**config.mk**
```make
export PLATFORM = ihp-sg13g2
export DESIGN_NAME = cacheline_adapter_flat
export DESIGN_NICKNAME = d
export VERILOG_FILES = /design/src/rtl/cache_pkg.sv /design/src/rtl/cacheline_adapter_if.sv /design/src/rtl/cacheline_adapter.sv /design/src/flat_wrapper.sv
export SDC_FILE = /design/constraint.sdc
export NUM_CORES = 1
export LEC_CHECK = 0
export ABC_CLOCK_PERIOD_IN_PS = 1750
export BUFFER_PORTS_ARGS = -buffer_cell sg13g2_buf_4
export CAP_MARGIN = 20
export CORE_MARGIN = 20
export CORE_UTILIZATION = 25
export CTS_CLUSTER_DIAMETER = 80
export DETAILED_ROUTE_END_ITERATION = 16
export SETUP_SLACK_MARGIN = 0.2
export SLEW_MARGIN = 20
export SYNTH_ARGS = -nofsm -noshare
export SYNTH_HDL_FRONTEND = slang
export SYNTH_SLANG_ARGS = --single-unit
```
**constraint.sdc**
```tcl
create_clock -name clk -period 1.75 [get_ports clk]
set_clock_uncertainty 0.2 [all_clocks]
set_input_delay 0.2625 -clock clk [delete_from_list [all_inputs] [get_ports clk]]
set_output_delay 0.2625 -clock clk [all_outputs]
set_load 0.02 [all_outputs]
```
**src/rtl/cache_pkg.sv**
```systemverilog
// Shared widths, state encoding and address helper for the cache-line to DRAM burst adapter.
package cache_pkg;

   localparam int LINE_W   = 256;
   localparam int BURST_W  = 64;
   localparam int BEATS    = LINE_W / BURST_W;
   localparam int BEAT_W   = $clog2(BEATS);
   localparam int LINE_B   = LINE_W / 8;

   typedef enum logic [1:0] {
      IDLE,
      RD_BURST,
      WR_BURST,
      DONE
   } adapter_state_t;

   // Line-aligned address: byte-offset bits within the line are cleared.
   function automatic logic [31:0] line_address(input logic [31:0] addr);
      return addr & ~32'(LINE_B - 1);
   endfunction

endpackage

```
**src/rtl/cacheline_adapter_if.sv**
```systemverilog
// Cache physical-memory port plus DRAM burst port; slave is the adapter's view, master the environment's.
interface cacheline_adapter_if;
   import cache_pkg::*;

   logic                pmem_read;
   logic                pmem_write;
   logic [31:0]         pmem_address;
   logic [LINE_W-1:0]   pmem_wdata;
   logic [LINE_W-1:0]   pmem_rdata;
   logic                pmem_resp;

   logic                dram_read;
   logic                dram_write;
   logic [31:0]         dram_address;
   logic [BURST_W-1:0]  dram_wdata;
   logic [BURST_W-1:0]  dram_rdata;
   logic                dram_resp;

   modport slave (
      input  pmem_read, pmem_write, pmem_address, pmem_wdata,
      output pmem_rdata, pmem_resp,
      output dram_read, dram_write, dram_address, dram_wdata,
      input  dram_rdata, dram_resp
   );

   modport master (
      output pmem_read, pmem_write, pmem_address, pmem_wdata,
      input  pmem_rdata, pmem_resp,
      input  dram_read, dram_write, dram_address, dram_wdata,
      output dram_rdata, dram_resp
   );

endinterface

```
**src/rtl/cacheline_adapter.sv**
```systemverilog
// Converts one 256-bit line request into a 4-beat 64-bit DRAM burst; one transaction at a time.
//  state    | meaning
//  IDLE     | waiting for pmem_write (priority) or pmem_read
//  RD_BURST | dram_read high, collecting beats on dram_resp
//  WR_BURST | dram_write high, presenting buffered beats on dram_wdata
//  DONE     | one-cycle pmem_resp, then back to IDLE
module cacheline_adapter
   import cache_pkg::*;
(
   input logic                clk,
   input logic                rst,
   cacheline_adapter_if.slave bus
);

   adapter_state_t       state_q, state_d;
   logic [BEAT_W-1:0]    beat_q, beat_d;
   logic [31:0]          addr_q, addr_d;
   logic [LINE_W-1:0]    buf_q, buf_d;
   logic [LINE_W-1:0]    rdata_q, rdata_d;
   logic                 last_beat;

   assign last_beat = (beat_q == BEAT_W'(BEATS - 1));

   // buf_q holds the write line, or the partial read line; rdata_q only updates on read completion.
   always_comb begin
      state_d = state_q;
      beat_d  = beat_q;
      addr_d  = addr_q;
      buf_d   = buf_q;
      rdata_d = rdata_q;
      case (state_q)
         IDLE: begin
            if (bus.pmem_write) begin
               addr_d  = line_address(bus.pmem_address);
               buf_d   = bus.pmem_wdata;
               beat_d  = '0;
               state_d = WR_BURST;
            end else if (bus.pmem_read) begin
               addr_d  = line_address(bus.pmem_address);
               beat_d  = '0;
               state_d = RD_BURST;
            end
         end
         RD_BURST: begin
            if (bus.dram_resp) begin
               if (last_beat) begin
                  rdata_d = {bus.dram_rdata, buf_q[LINE_W-BURST_W-1:0]};
                  beat_d  = '0;
                  state_d = DONE;
               end else begin
                  buf_d[BURST_W*beat_q +: BURST_W] = bus.dram_rdata;
                  beat_d = beat_q + BEAT_W'(1);
               end
            end
         end
         WR_BURST: begin
            if (bus.dram_resp) begin
               if (last_beat) begin
                  beat_d  = '0;
                  state_d = DONE;
               end else begin
                  beat_d = beat_q + BEAT_W'(1);
               end
            end
         end
         DONE:    state_d = IDLE;
         default: state_d = IDLE;
      endcase
   end

   always_ff @(posedge clk) begin
      if (rst) begin
         state_q <= IDLE;
         beat_q  <= '0;
         addr_q  <= '0;
         buf_q   <= '0;
         rdata_q <= '0;
      end else begin
         state_q <= state_d;
         beat_q  <= beat_d;
         addr_q  <= addr_d;
         buf_q   <= buf_d;
         rdata_q <= rdata_d;
      end
   end

   assign bus.pmem_resp    = (state_q == DONE);
   assign bus.pmem_rdata   = rdata_q;
   assign bus.dram_read    = (state_q == RD_BURST);
   assign bus.dram_write   = (state_q == WR_BURST);
   assign bus.dram_address = addr_q;
   assign bus.dram_wdata   = (state_q == WR_BURST) ? buf_q[BURST_W*beat_q +: BURST_W] : '0;

endmodule

```
**src/flat_wrapper.sv**
```systemverilog
// flat-port wrapper written by rule: the top's interface ports become plain ports
module cacheline_adapter_flat import cache_pkg::*;
  (clk, rst, bus_pmem_read, bus_pmem_write, bus_pmem_address, bus_pmem_wdata, bus_pmem_rdata, bus_pmem_resp, bus_dram_read, bus_dram_write, bus_dram_address, bus_dram_wdata, bus_dram_rdata, bus_dram_resp);
  cacheline_adapter_if bus_i ();
  input logic clk;
  input logic rst;
  input wire logic [$bits(bus_i.pmem_read)-1:0] bus_pmem_read;
  input wire logic [$bits(bus_i.pmem_write)-1:0] bus_pmem_write;
  input wire logic [$bits(bus_i.pmem_address)-1:0] bus_pmem_address;
  input wire logic [$bits(bus_i.pmem_wdata)-1:0] bus_pmem_wdata;
  output wire logic [$bits(bus_i.pmem_rdata)-1:0] bus_pmem_rdata;
  output wire logic [$bits(bus_i.pmem_resp)-1:0] bus_pmem_resp;
  output wire logic [$bits(bus_i.dram_read)-1:0] bus_dram_read;
  output wire logic [$bits(bus_i.dram_write)-1:0] bus_dram_write;
  output wire logic [$bits(bus_i.dram_address)-1:0] bus_dram_address;
  output wire logic [$bits(bus_i.dram_wdata)-1:0] bus_dram_wdata;
  input wire logic [$bits(bus_i.dram_rdata)-1:0] bus_dram_rdata;
  input wire logic [$bits(bus_i.dram_resp)-1:0] bus_dram_resp;
  assign bus_i.pmem_read = bus_pmem_read;
  assign bus_i.pmem_write = bus_pmem_write;
  assign bus_i.pmem_address = bus_pmem_address;
  assign bus_i.pmem_wdata = bus_pmem_wdata;
  assign bus_pmem_rdata = bus_i.pmem_rdata;
  assign bus_pmem_resp = bus_i.pmem_resp;
  assign bus_dram_read = bus_i.dram_read;
  assign bus_dram_write = bus_i.dram_write;
  assign bus_dram_address = bus_i.dram_address;
  assign bus_dram_wdata = bus_i.dram_wdata;
  assign bus_i.dram_rdata = bus_dram_rdata;
  assign bus_i.dram_resp = bus_dram_resp;
  cacheline_adapter u_core (.clk(clk), .rst(rst), .bus(bus_i));
endmodule
```
==> impl_metrics.ini, run 1 <==
[floorplan]
io_pins = 712
num_tap_cells = 0
core_region_area_sq_um = 219000
dieArea_sq_um = 261000
die_w_um = 511
initial_core_util = 0.253
placementRows = 123
die_h_um = 511

[setup_path]
critPathSlowestCell = mux4_1
r2r_slack_ns = 0.11
max_stage_delay_ns = 0.27
rr_startpoint = u_core.beat_q[0]$_SDFFE_PP0P_
cp.depth = 6
setup.worst_path.end_class = primary output
cp-start-kind = flip-flop
cp_top_family = buffers and inverters
cp.arrival_ns = 1.30
critPathLaunch = u_core.beat_q[0]$_SDFFE_PP0P_
r2r_end = u_core.bus.pmem_rdata[99]$_SDFFE_PP0P_
worstPathRequired_ns = 1.29
cp_cell_sequence = buf_8 > buf_16 > buf_1 > mux4_1 > nor2b_2 > buf_8
critical_path_peak_fanout = 8
r2r_cells = 12
crit_end = bus_dram_wdata[58]
cpMostUsedCell = buf_8
critical_path_class = flip-flop to primary output
path_buf_inv = 4

[finish]
stdcell_area_sq_um = 85100
area_growth_pct = 53.3
drive_above_1_share = 0.339
antenna-diode-count = 0
nNetsFinal = 5480

[detailed_routing]
dr.first_iter.drc_count = 1738
vias = 29700
first_pass_iters = 5
drc = 0
postRouteWirelength_um = 189000
wl_per_cell_um = 36.7
wl_metal3_um = 84000
post_drt_via_cell_ratio = 5.77
detail-route-antenna-nets = 0
wl_metal4_um = 6700
wl_metal2_um = 98000

[timing]
drv_fanout = 1
rsz0062_at_grt = yes
fin_crit_ns = 1.76
fmax_mhz = 568
worst_slew_pin_slew_ns = 0.325
period_share = 1.01
fin_ws_ns = -0.0102
slew_headroom = 0.870
holdWs_ns = 0.0762
drv_slew = 0
finalSetupViolations = 3
hold_viol_final = 0

[logic_synthesis]
syn_area_sq_um = 55500
synth_common_cells = nand2_1 (546), dfrbpq_1 (543), a21oi_1 (462)
synth_ff_type = dfrbpq_1
synth-seq-area-share = 0.480
yosys-top-cells-area = dfrbpq_1 (48%), a21oi_1 (7.6%), nand2_1 (7.1%)
synth.mux.area_fraction = 0.0440
synthXorXnorAreaFrac = 0
synth-compound-area-share = 0.0992
synth_most_common_cell = nand2_1
avgSynthCellArea_sq_um = 17.8
synth_top_cell_area_share = 0.480
syn_inst = 3124
synth_comb_area_leader = simple AND/OR/NAND/NOR gates
postSynthRegisterBits = 543
yosysUniqueCellTypes = 32
synth_warnings = 1
yosysTopAreaCell = dfrbpq_1
synthSimpleGateAreaFrac = 0.270

[clock_network]
cts_tree = done
clk_pin_slew_ns = 0.02
ctsRootBufferMaster = buf_16
htree_levels = 4
cts.sinks = 543
cts_inserted_buffers = 93
clock_path_buffers = 3
insertion_delay_ns = 0.36

[place]
place_ws_ns = -0.0600
placed_cell_area_sq_um = 70200
io_buffers = 701
routabilityCongestion = 0.573
dp_hpwl_um = 148000

[outcome]
violations = fanout limit, setup timing
status = finished, violations left

[grt]
first_global_vias = 30600
grt.total_usage = 0.0897
grt_max_degree = 17
antenna_found_initial = 1
overflow = 0
grt_pass1_wl_um = 261000

[min_path]
hold_class = primary input to flip-flop

[power_and_ir_drop]
p_total_mw = 35.5
powerDensity_nw_per_um2 = 417
p_leak_nw = 9140
ir_drop_mv = 12.7

[run]
cap_violations = 0
registers in the layout, summed over array words and instances, names as in the netlist:
signal                   cells
u_core.bus.pmem_rdata      256
u_core.state_q               2
u_core.bus.dram_address     27
u_core.buf_q               256
u_core.beat_q                2
power breakdown:
part,total [mW],internal (mW),switching (mW)
registers,17.9,17.5,0.363
clock network,12.9,8.55,4.34
logic,4.70,2.53,2.17
placed cells by master (no fill, tap or decap), drive strengths merged:
cell,n
dlygate4sd3,327
or2,3
tielo,5
tiehi,543
nand3,3
nand2,697
nand4,1
nand2b,7
a21oi,545
a21o,2
o21ai,9
buf,1460
nor2,7
mux4,64
nor3,385
inv,87
nor2b,71
or4,1
dfrbpq,543
and2,197
nor4,192
through the flow:
step,std cells,util,setup TNS (ns)
6_report,5149,0.389,-0.0149
5_1_grt,5149,0.389,-8.50
4_1_cts,5119,0.379,-6.38
3_5_place_dp,4639,0.321,-0.834
3_3_place_gp,4634,0.321,-0.0190
2_1_floorplan,3670,-,0
layout make-up:
type                       count  area [sq um]
sequential                   543         26600
clock inverter                17           125
timing repair buffer        1683         25200
inverter                      70           408
multi-input combinational   2184         24100
fill                       13300        134000
clock buffer                 104          4650
tie                          548          3980
tightest hold or removal path: stages:
cell and delay (ns):
buf_4 0.07, and2_1 0.10, nor4_2 0.05, nor3_2 0.06
metal layers:
layer	part of all wire	GRT usage
Metal2	0.52	0.214
Metal3	0.44	0.147
Metal4	0.035	0.00315
Metal5	0.0011	0.000221
cell families after synthesis:
kind of cell,count (synthesis)
buf+inv,395
compound gates,556
simple gates,1564
flops,543
mux,64
other cells,2
worst min path at each step:
| stage | from | end | slack, ns | depth (start not counted) |
|---|---|---|---|---|
| after floorplan | u_core.buf_q[192]$_SDFFE_PP0P_ | u_core.buf_q[192]$_SDFFE_PP0P_ | 0.08 | 2 |
| after global placement | u_core.bus.dram_address[26]$_SDFFE_PP0P_ | u_core.bus.dram_address[26]$_SDFFE_PP0P_ | 0.09 | 2 |
| after detailed placement | u_core.buf_q[229]$_SDFFE_PP0P_ | u_core.buf_q[229]$_SDFFE_PP0P_ | 0.09 | 2 |
| after CTS | bus_pmem_wdata[56] | u_core.buf_q[56]$_SDFFE_PP0P_ | 0.0004 | 4 |
| after global routing | bus_pmem_wdata[38] | u_core.buf_q[38]$_SDFFE_PP0P_ | 0.007 | 5 |
| final | bus_pmem_wdata[185] | u_core.buf_q[185]$_SDFFE_PP0P_ | 0.08 | 4 |
what timing repair did:
action,in CTS,in global routing
gates resized for setup,316,240
pin swaps,14,26
setup endpoints to repair,380,536
setup buffers,33,29
hold buffers,326,1
hold endpoints to repair,326,1
(Power assumes the default switching activity.)
==> run 2, diff against run 1 <==
--- a/config.mk
+++ b/config.mk
@@ -5,7 +5,7 @@
 export SDC_FILE = /design/constraint.sdc
 export NUM_CORES = 1
 export LEC_CHECK = 0
-export ABC_CLOCK_PERIOD_IN_PS = 1750
+export ABC_CLOCK_PERIOD_IN_PS = 2100
 export BUFFER_PORTS_ARGS = -buffer_cell sg13g2_buf_4
 export CAP_MARGIN = 20
 export CORE_MARGIN = 20
==> constraint.sdc (replaced) <==
create_clock -name clk -period 2.1 [get_ports clk]
set_clock_uncertainty 0.2 [all_clocks]
set_input_delay 0.315 -clock clk [delete_from_list [all_inputs] [get_ports clk]]
set_output_delay 0.315 -clock clk [all_outputs]
set_load 0.02 [all_outputs]
==> impl_metrics.ini, run 2 (synthesized netlist as in run 1, its figures left out) <==
[outcome]
status = finished, violations left
violations = fanout limit

[finish]
layout_common_cells = buf_4 (697), nand2_1 (545), tiehi (543), dfrbpq_1 (539), a21oi_1 (462)
nNetsFinal = 5305
final_common_cell = buf_4
layout.cells.non_filler = 4974
area_growth_pct = 42.3
fillers = 13700
drive_above_1_share = 0.286

[floorplan]
io_pins = 712
die_w_um = 511
initial_core_util = 0.253
dieArea_sq_um = 261000
num_tap_cells = 0
core_region_area_sq_um = 219000
placementRows = 123
die_h_um = 511

[setup_path]
r2r_cells = 7
cp.arrival_ns = 1.32
rr_startpoint = u_core.state_q[0]$_SDFFE_PP0P_
setup.worst_path.end_class = primary output
critical_path_peak_fanout = 6
r2r_end = u_core.bus.dram_address[18]$_SDFFE_PP0P_
r2r_slack_ns = 0.30
critical_path_class = flip-flop to primary output
cp-start-kind = flip-flop
worstPathRequired_ns = 1.58

[grt]
grt.total_usage = 0.0870
antenna_found_initial = 2
overflow = 0
first_global_vias = 29600
grt_pass1_wl_um = 252000
grt_max_degree = 17

[run]
cap_violations = 0

[clock_network]
clk_pin_slew_ns = 0.02
cts.sinks = 543
clock_path_buffers = 3
insertion_delay_ns = 0.35
ctsRootBufferMaster = buf_16
htree_levels = 4
cts_tree = done
cts_inserted_buffers = 94

[place]
routabilityCongestion = 0.576
place_ws_ns = 0.112
io_buffers = 701
dp_hpwl_um = 147000
dp_cells = 4598

[timing]
finalSetupViolations = 0
setup_tns_ns = 0
drv_slew = 0
worst_slew_pin_slew_ns = 0.475
holdWs_ns = 0.0899
rsz0062_at_grt = yes
hold_viol_final = 0
slew_headroom = 0.811
fmax_mhz = 546
fin_crit_ns = 1.83
fin_ws_ns = 0.270
drv_fanout = 1
period_share = 0.872

[detailed_routing]
vias = 28600
dr.first_iter.drc_count = 1567
first_pass_iters = 5
wl_per_cell_um = 36.5
drc = 0
detail-route-antenna-nets = 0
postRouteWirelength_um = 182000
post_drt_via_cell_ratio = 5.75

[min_path]
hold_path_startpoint = bus_pmem_wdata[85]
min_path_cells = 4
hold_end = u_core.buf_q[85]$_SDFFE_PP0P_
hold_class = primary input to flip-flop

[power_and_ir_drop]
p_leak_nw = 9370
p_total_mw = 29.1
powerDensity_nw_per_um2 = 369
ir_drop_mv = 11.7
run 2: cell count changes in the layout (fill, tap and decap cells not counted), moves of 25 or more:
cell / previous run / this run
buf_8: 175 / 83
dlygate4sd3_1: 327 / 216
nor4_1: 91 / 153
buf_4: 730 / 697
buf_2: 136 / 90
buf_1: 274 / 408
buf_16: 145 / 120
nor4_2: 101 / 39
run 2: layer usage:
| layer | wire [um] | up-vias | track usage |
|---|---|---|---|
| Metal5 | 140 | - | 0 |
| Metal4 | 4490 | 25 | 0.00111 |
| Metal3 | 83600 | 684 | 0.146 |
| Metal2 | 93400 | 13500 | 0.206 |
| Metal1 | - | 14400 | - |
run 2: through the flow:
stage | utilization | instance area (sq um)
detailed placement | 0.315 | 68900
global route | 0.361 | 79000
finish | 0.361 | 79000
floorplan | - | 59400
global placement | 0.315 | 68900
CTS | 0.356 | 78000
run 2: layout make-up:
class / instances / area (sq um) / area share
clock buffers: 107 / 4770 / 0.0604
flip-flops and latches: 543 / 26600 / 0.337
clock inverters: 14 / 99.8 / 0.00126
tie cells: 548 / 3980 / 0.0504
multi-input cells: 2184 / 23100 / 0.292
diodes: 1 / 5.44 / 0.0000689
repair buffers: 1507 / 20100 / 0.254
inverters: 70 / 383 / 0.00485
run 2: timing repair:
action | in CTS | in global routing
hold buffers | 206 | 10
gates cloned | 0 | 0
resized for setup | 107 | 76
pin swaps | 2 | 2
setup buffers | 11 | 27
hold endpoints to repair | 206 | 10
endpoints found under the setup margin | 133 | 138
run 2: critical path, cell delays in order, from the launching register on:
cell and delay [ns]:
dfrbpq_2 0.22, buf_16 0.10, buf_2 0.09, buf_16 0.08
mux4_1 0.20, nor2b_2 0.17, buf_8 0.11
run 2: power by group:
group          internal (mW)  switching, mW
Combinational           1.69           1.66
Clock                   7.29           3.61
Sequential              14.6          0.294
Total                   23.6           5.57
run 2: worst max path at each step:
stage	cells past startpoint	endpoint	slack, ns	from
after global routing	6	bus_dram_wdata[43]	0.10	u_core.beat_q[0]$_SDFFE_PP0P_
after CTS	5	bus_dram_wdata[39]	0.16	u_core.beat_q[0]$_SDFFE_PP0P_
after detailed placement	7	u_core.buf_q[124]$_SDFFE_PP0P_	0.11	bus_dram_resp
final	6	bus_dram_wdata[7]	0.27	u_core.beat_q[0]$_SDFFE_PP0P_
after global placement	7	u_core.buf_q[124]$_SDFFE_PP0P_	0.12	bus_dram_resp
after floorplan	5	bus_dram_wdata[57]	0.69	u_core.beat_q[0]$_SDFFE_PP0P_
==> run 3, diff against run 2 <==
==> constraint.sdc (replaced) <==
create_clock -name clk -period 2.1 [get_ports clk]
set_clock_uncertainty 0.2 [all_clocks]
set_input_delay 0.105 -clock clk [delete_from_list [all_inputs] [get_ports clk]]
set_output_delay 0.105 -clock clk [all_outputs]
set_load 0.02 [all_outputs]
==> impl_metrics.ini, run 3 (synthesized netlist as in run 1, its figures left out) <==
[outcome]
status = finished, violations left
violations = fanout limit

[power_and_ir_drop]
ir_drop_mv = 6.41
p_leak_nw = 9320
p_total_mw = 29.3
power.share.sequential = 0.509
power_frac_comb = 0.117
netSwitchingPower_mw = 5.64
p_int_mw = 23.6
powerDensity_nw_per_um2 = 364
p_sw_frac = 0.193
clkPwrFrac = 0.375

[grt]
grt_pass1_wl_um = 261000
first_global_vias = 30400
overflow = 0
antenna_found_initial = 4
grt_max_degree = 17
grt.total_usage = 0.0900

[setup_path]
cp_cell_sequence = dlygate4sd3_1 > buf_4 > nand3_1 > or2_1 > buf_8 > buf_1 > buf_1 > nand2_1 > a21oi_1
cpMostUsedCell = buf_1
rr_startpoint = u_core.state_q[0]$_SDFFE_PP0P_
critical_path_peak_fanout = 8
cp-start-kind = primary input
worstPathRequired_ns = 2.13
critical_path_class = primary input to flip-flop
critPathSlowestCell = dlygate4sd3_1
critPathLaunch = bus_dram_resp
setup.worst_path.end_class = flip-flop
max_stage_delay_ns = 0.39
cp.arrival_ns = 1.78

[finish]
layout_common_cells = buf_4 (738), nand2_1 (546), tiehi (543), dfrbpq_1 (541), a21oi_1 (462)
nNetsFinal = 5430
final_core_util = 0.367
drive_above_1_share = 0.269
fillers = 13500
antenna-diode-count = 0
area_growth_pct = 44.9
final_common_cell = buf_4

[timing]
holdWs_ns = 0.0952
finalSetupViolations = 0
fin_crit_ns = 1.75
fmax_mhz = 571
drv_fanout = 1
worst_slew_pin_slew_ns = 0.358
drv_slew = 0
setup_tns_ns = 0
fin_ws_ns = 0.349
rsz0062_at_grt = yes
slew_headroom = 0.857
period_share = 0.834
hold_viol_final = 0

[floorplan]
dieArea_sq_um = 261000
die_w_um = 511
num_tap_cells = 0
placementRows = 123
initial_core_util = 0.253
core_region_area_sq_um = 219000
die_h_um = 511
io_pins = 712

[place]
io_buffers = 701
dp_hpwl_um = 147000
place_ws_ns = 0.211
routabilityCongestion = 0.573

[clock_network]
ctsRootBufferMaster = buf_16
cts_inserted_buffers = 95
cts_tree = done
clock_path_buffers = 3
insertion_delay_ns = 0.35
cts.sinks = 543
clk_pin_slew_ns = 0.02
htree_levels = 4

[detailed_routing]
drc = 0
wl_metal2_um = 96700
postRouteWirelength_um = 186000
first_pass_iters = 5
detail-route-antenna-nets = 0
wl_metal4_um = 5320
dr.first_iter.drc_count = 1824
post_drt_via_cell_ratio = 5.75
vias = 29300
wl_per_cell_um = 36.5
wl_metal3_um = 84200

[min_path]
hold_class = flip-flop to flip-flop
hold_path_startpoint = u_core.buf_q[220]$_SDFFE_PP0P_

[run]
cap_violations = 0
## run 3: repair_timing
action,4_1_cts,5_1_grt
gates resized for setup,33,17
setup buffers,0,1
pin swaps,0,1
hold buffers,386,0
hold endpoints to repair,367,0
cloned,0,0
endpoints found under the setup margin,76,210
## run 3: worst max-delay path, delay by kind of cell
family                 cells  cell delay [ns]
and+or+nand+nor            3             0.55
AOI/OAI and AO/OA          1             0.08
buffers and inverters      5             1.04
## run 3: path summary, 6_finish.rpt
kind | endpoint | slack, ns | cells past startpoint
max | u_core.bus.pmem_rdata[68]$_SDFFE_PP0P_ | 0.35 | 9
min | u_core.buf_q[220]$_SDFFE_PP0P_ | 0.1 | 2
max reg2reg | u_core.buf_q[254]$_SDFFE_PP0P_ | 0.35 | 8
min reg2reg | u_core.buf_q[220]$_SDFFE_PP0P_ | 0.1 | 2
## run 3: final cells by class
| cell class | instances | area (sq um) | area share |
|---|---|---|---|
| Tie cell | 548 | 3980 | 0.0495 |
| Sequential cell | 543 | 26600 | 0.331 |
| Clock buffer | 108 | 4770 | 0.0593 |
| Timing Repair Buffer | 1631 | 21600 | 0.269 |
| Multi-Input combinational cell | 2184 | 22900 | 0.285 |
| Inverter | 70 | 383 | 0.00476 |
| Clock inverter | 16 | 123 | 0.00153 |
## run 3: per-layer routing
metal | up-vias | part of all wire | track usage
Metal5 | - | 0.00025 | 0
Metal4 | 10 | 0.029 | 0.00116
Metal3 | 728 | 0.45 | 0.148
Metal2 | 14000 | 0.52 | 0.217
Metal1 | 14600 | - | -
## run 3: power by group through the flow
stage / combinational [mW] / sequential (mW) / clock, mW
final: 3.42 / 14.9 / 11.0
after global routing: 3.68 / 14.9 / 11.4
after CTS: 3.37 / 14.9 / 11.0
after detailed placement: 2.86 / 15.0 / 0
after global placement: 2.84 / 15.0 / 0
after floorplan: 1.83 / 14.9 / 0
## run 3: through the flow
step,cells,instance area [sq um]
after floorplan,3670,59400
after global routing,5100,80400
final,5100,80400
after CTS,5099,80300
after global placement,4589,68900
after detailed placement,4589,68900
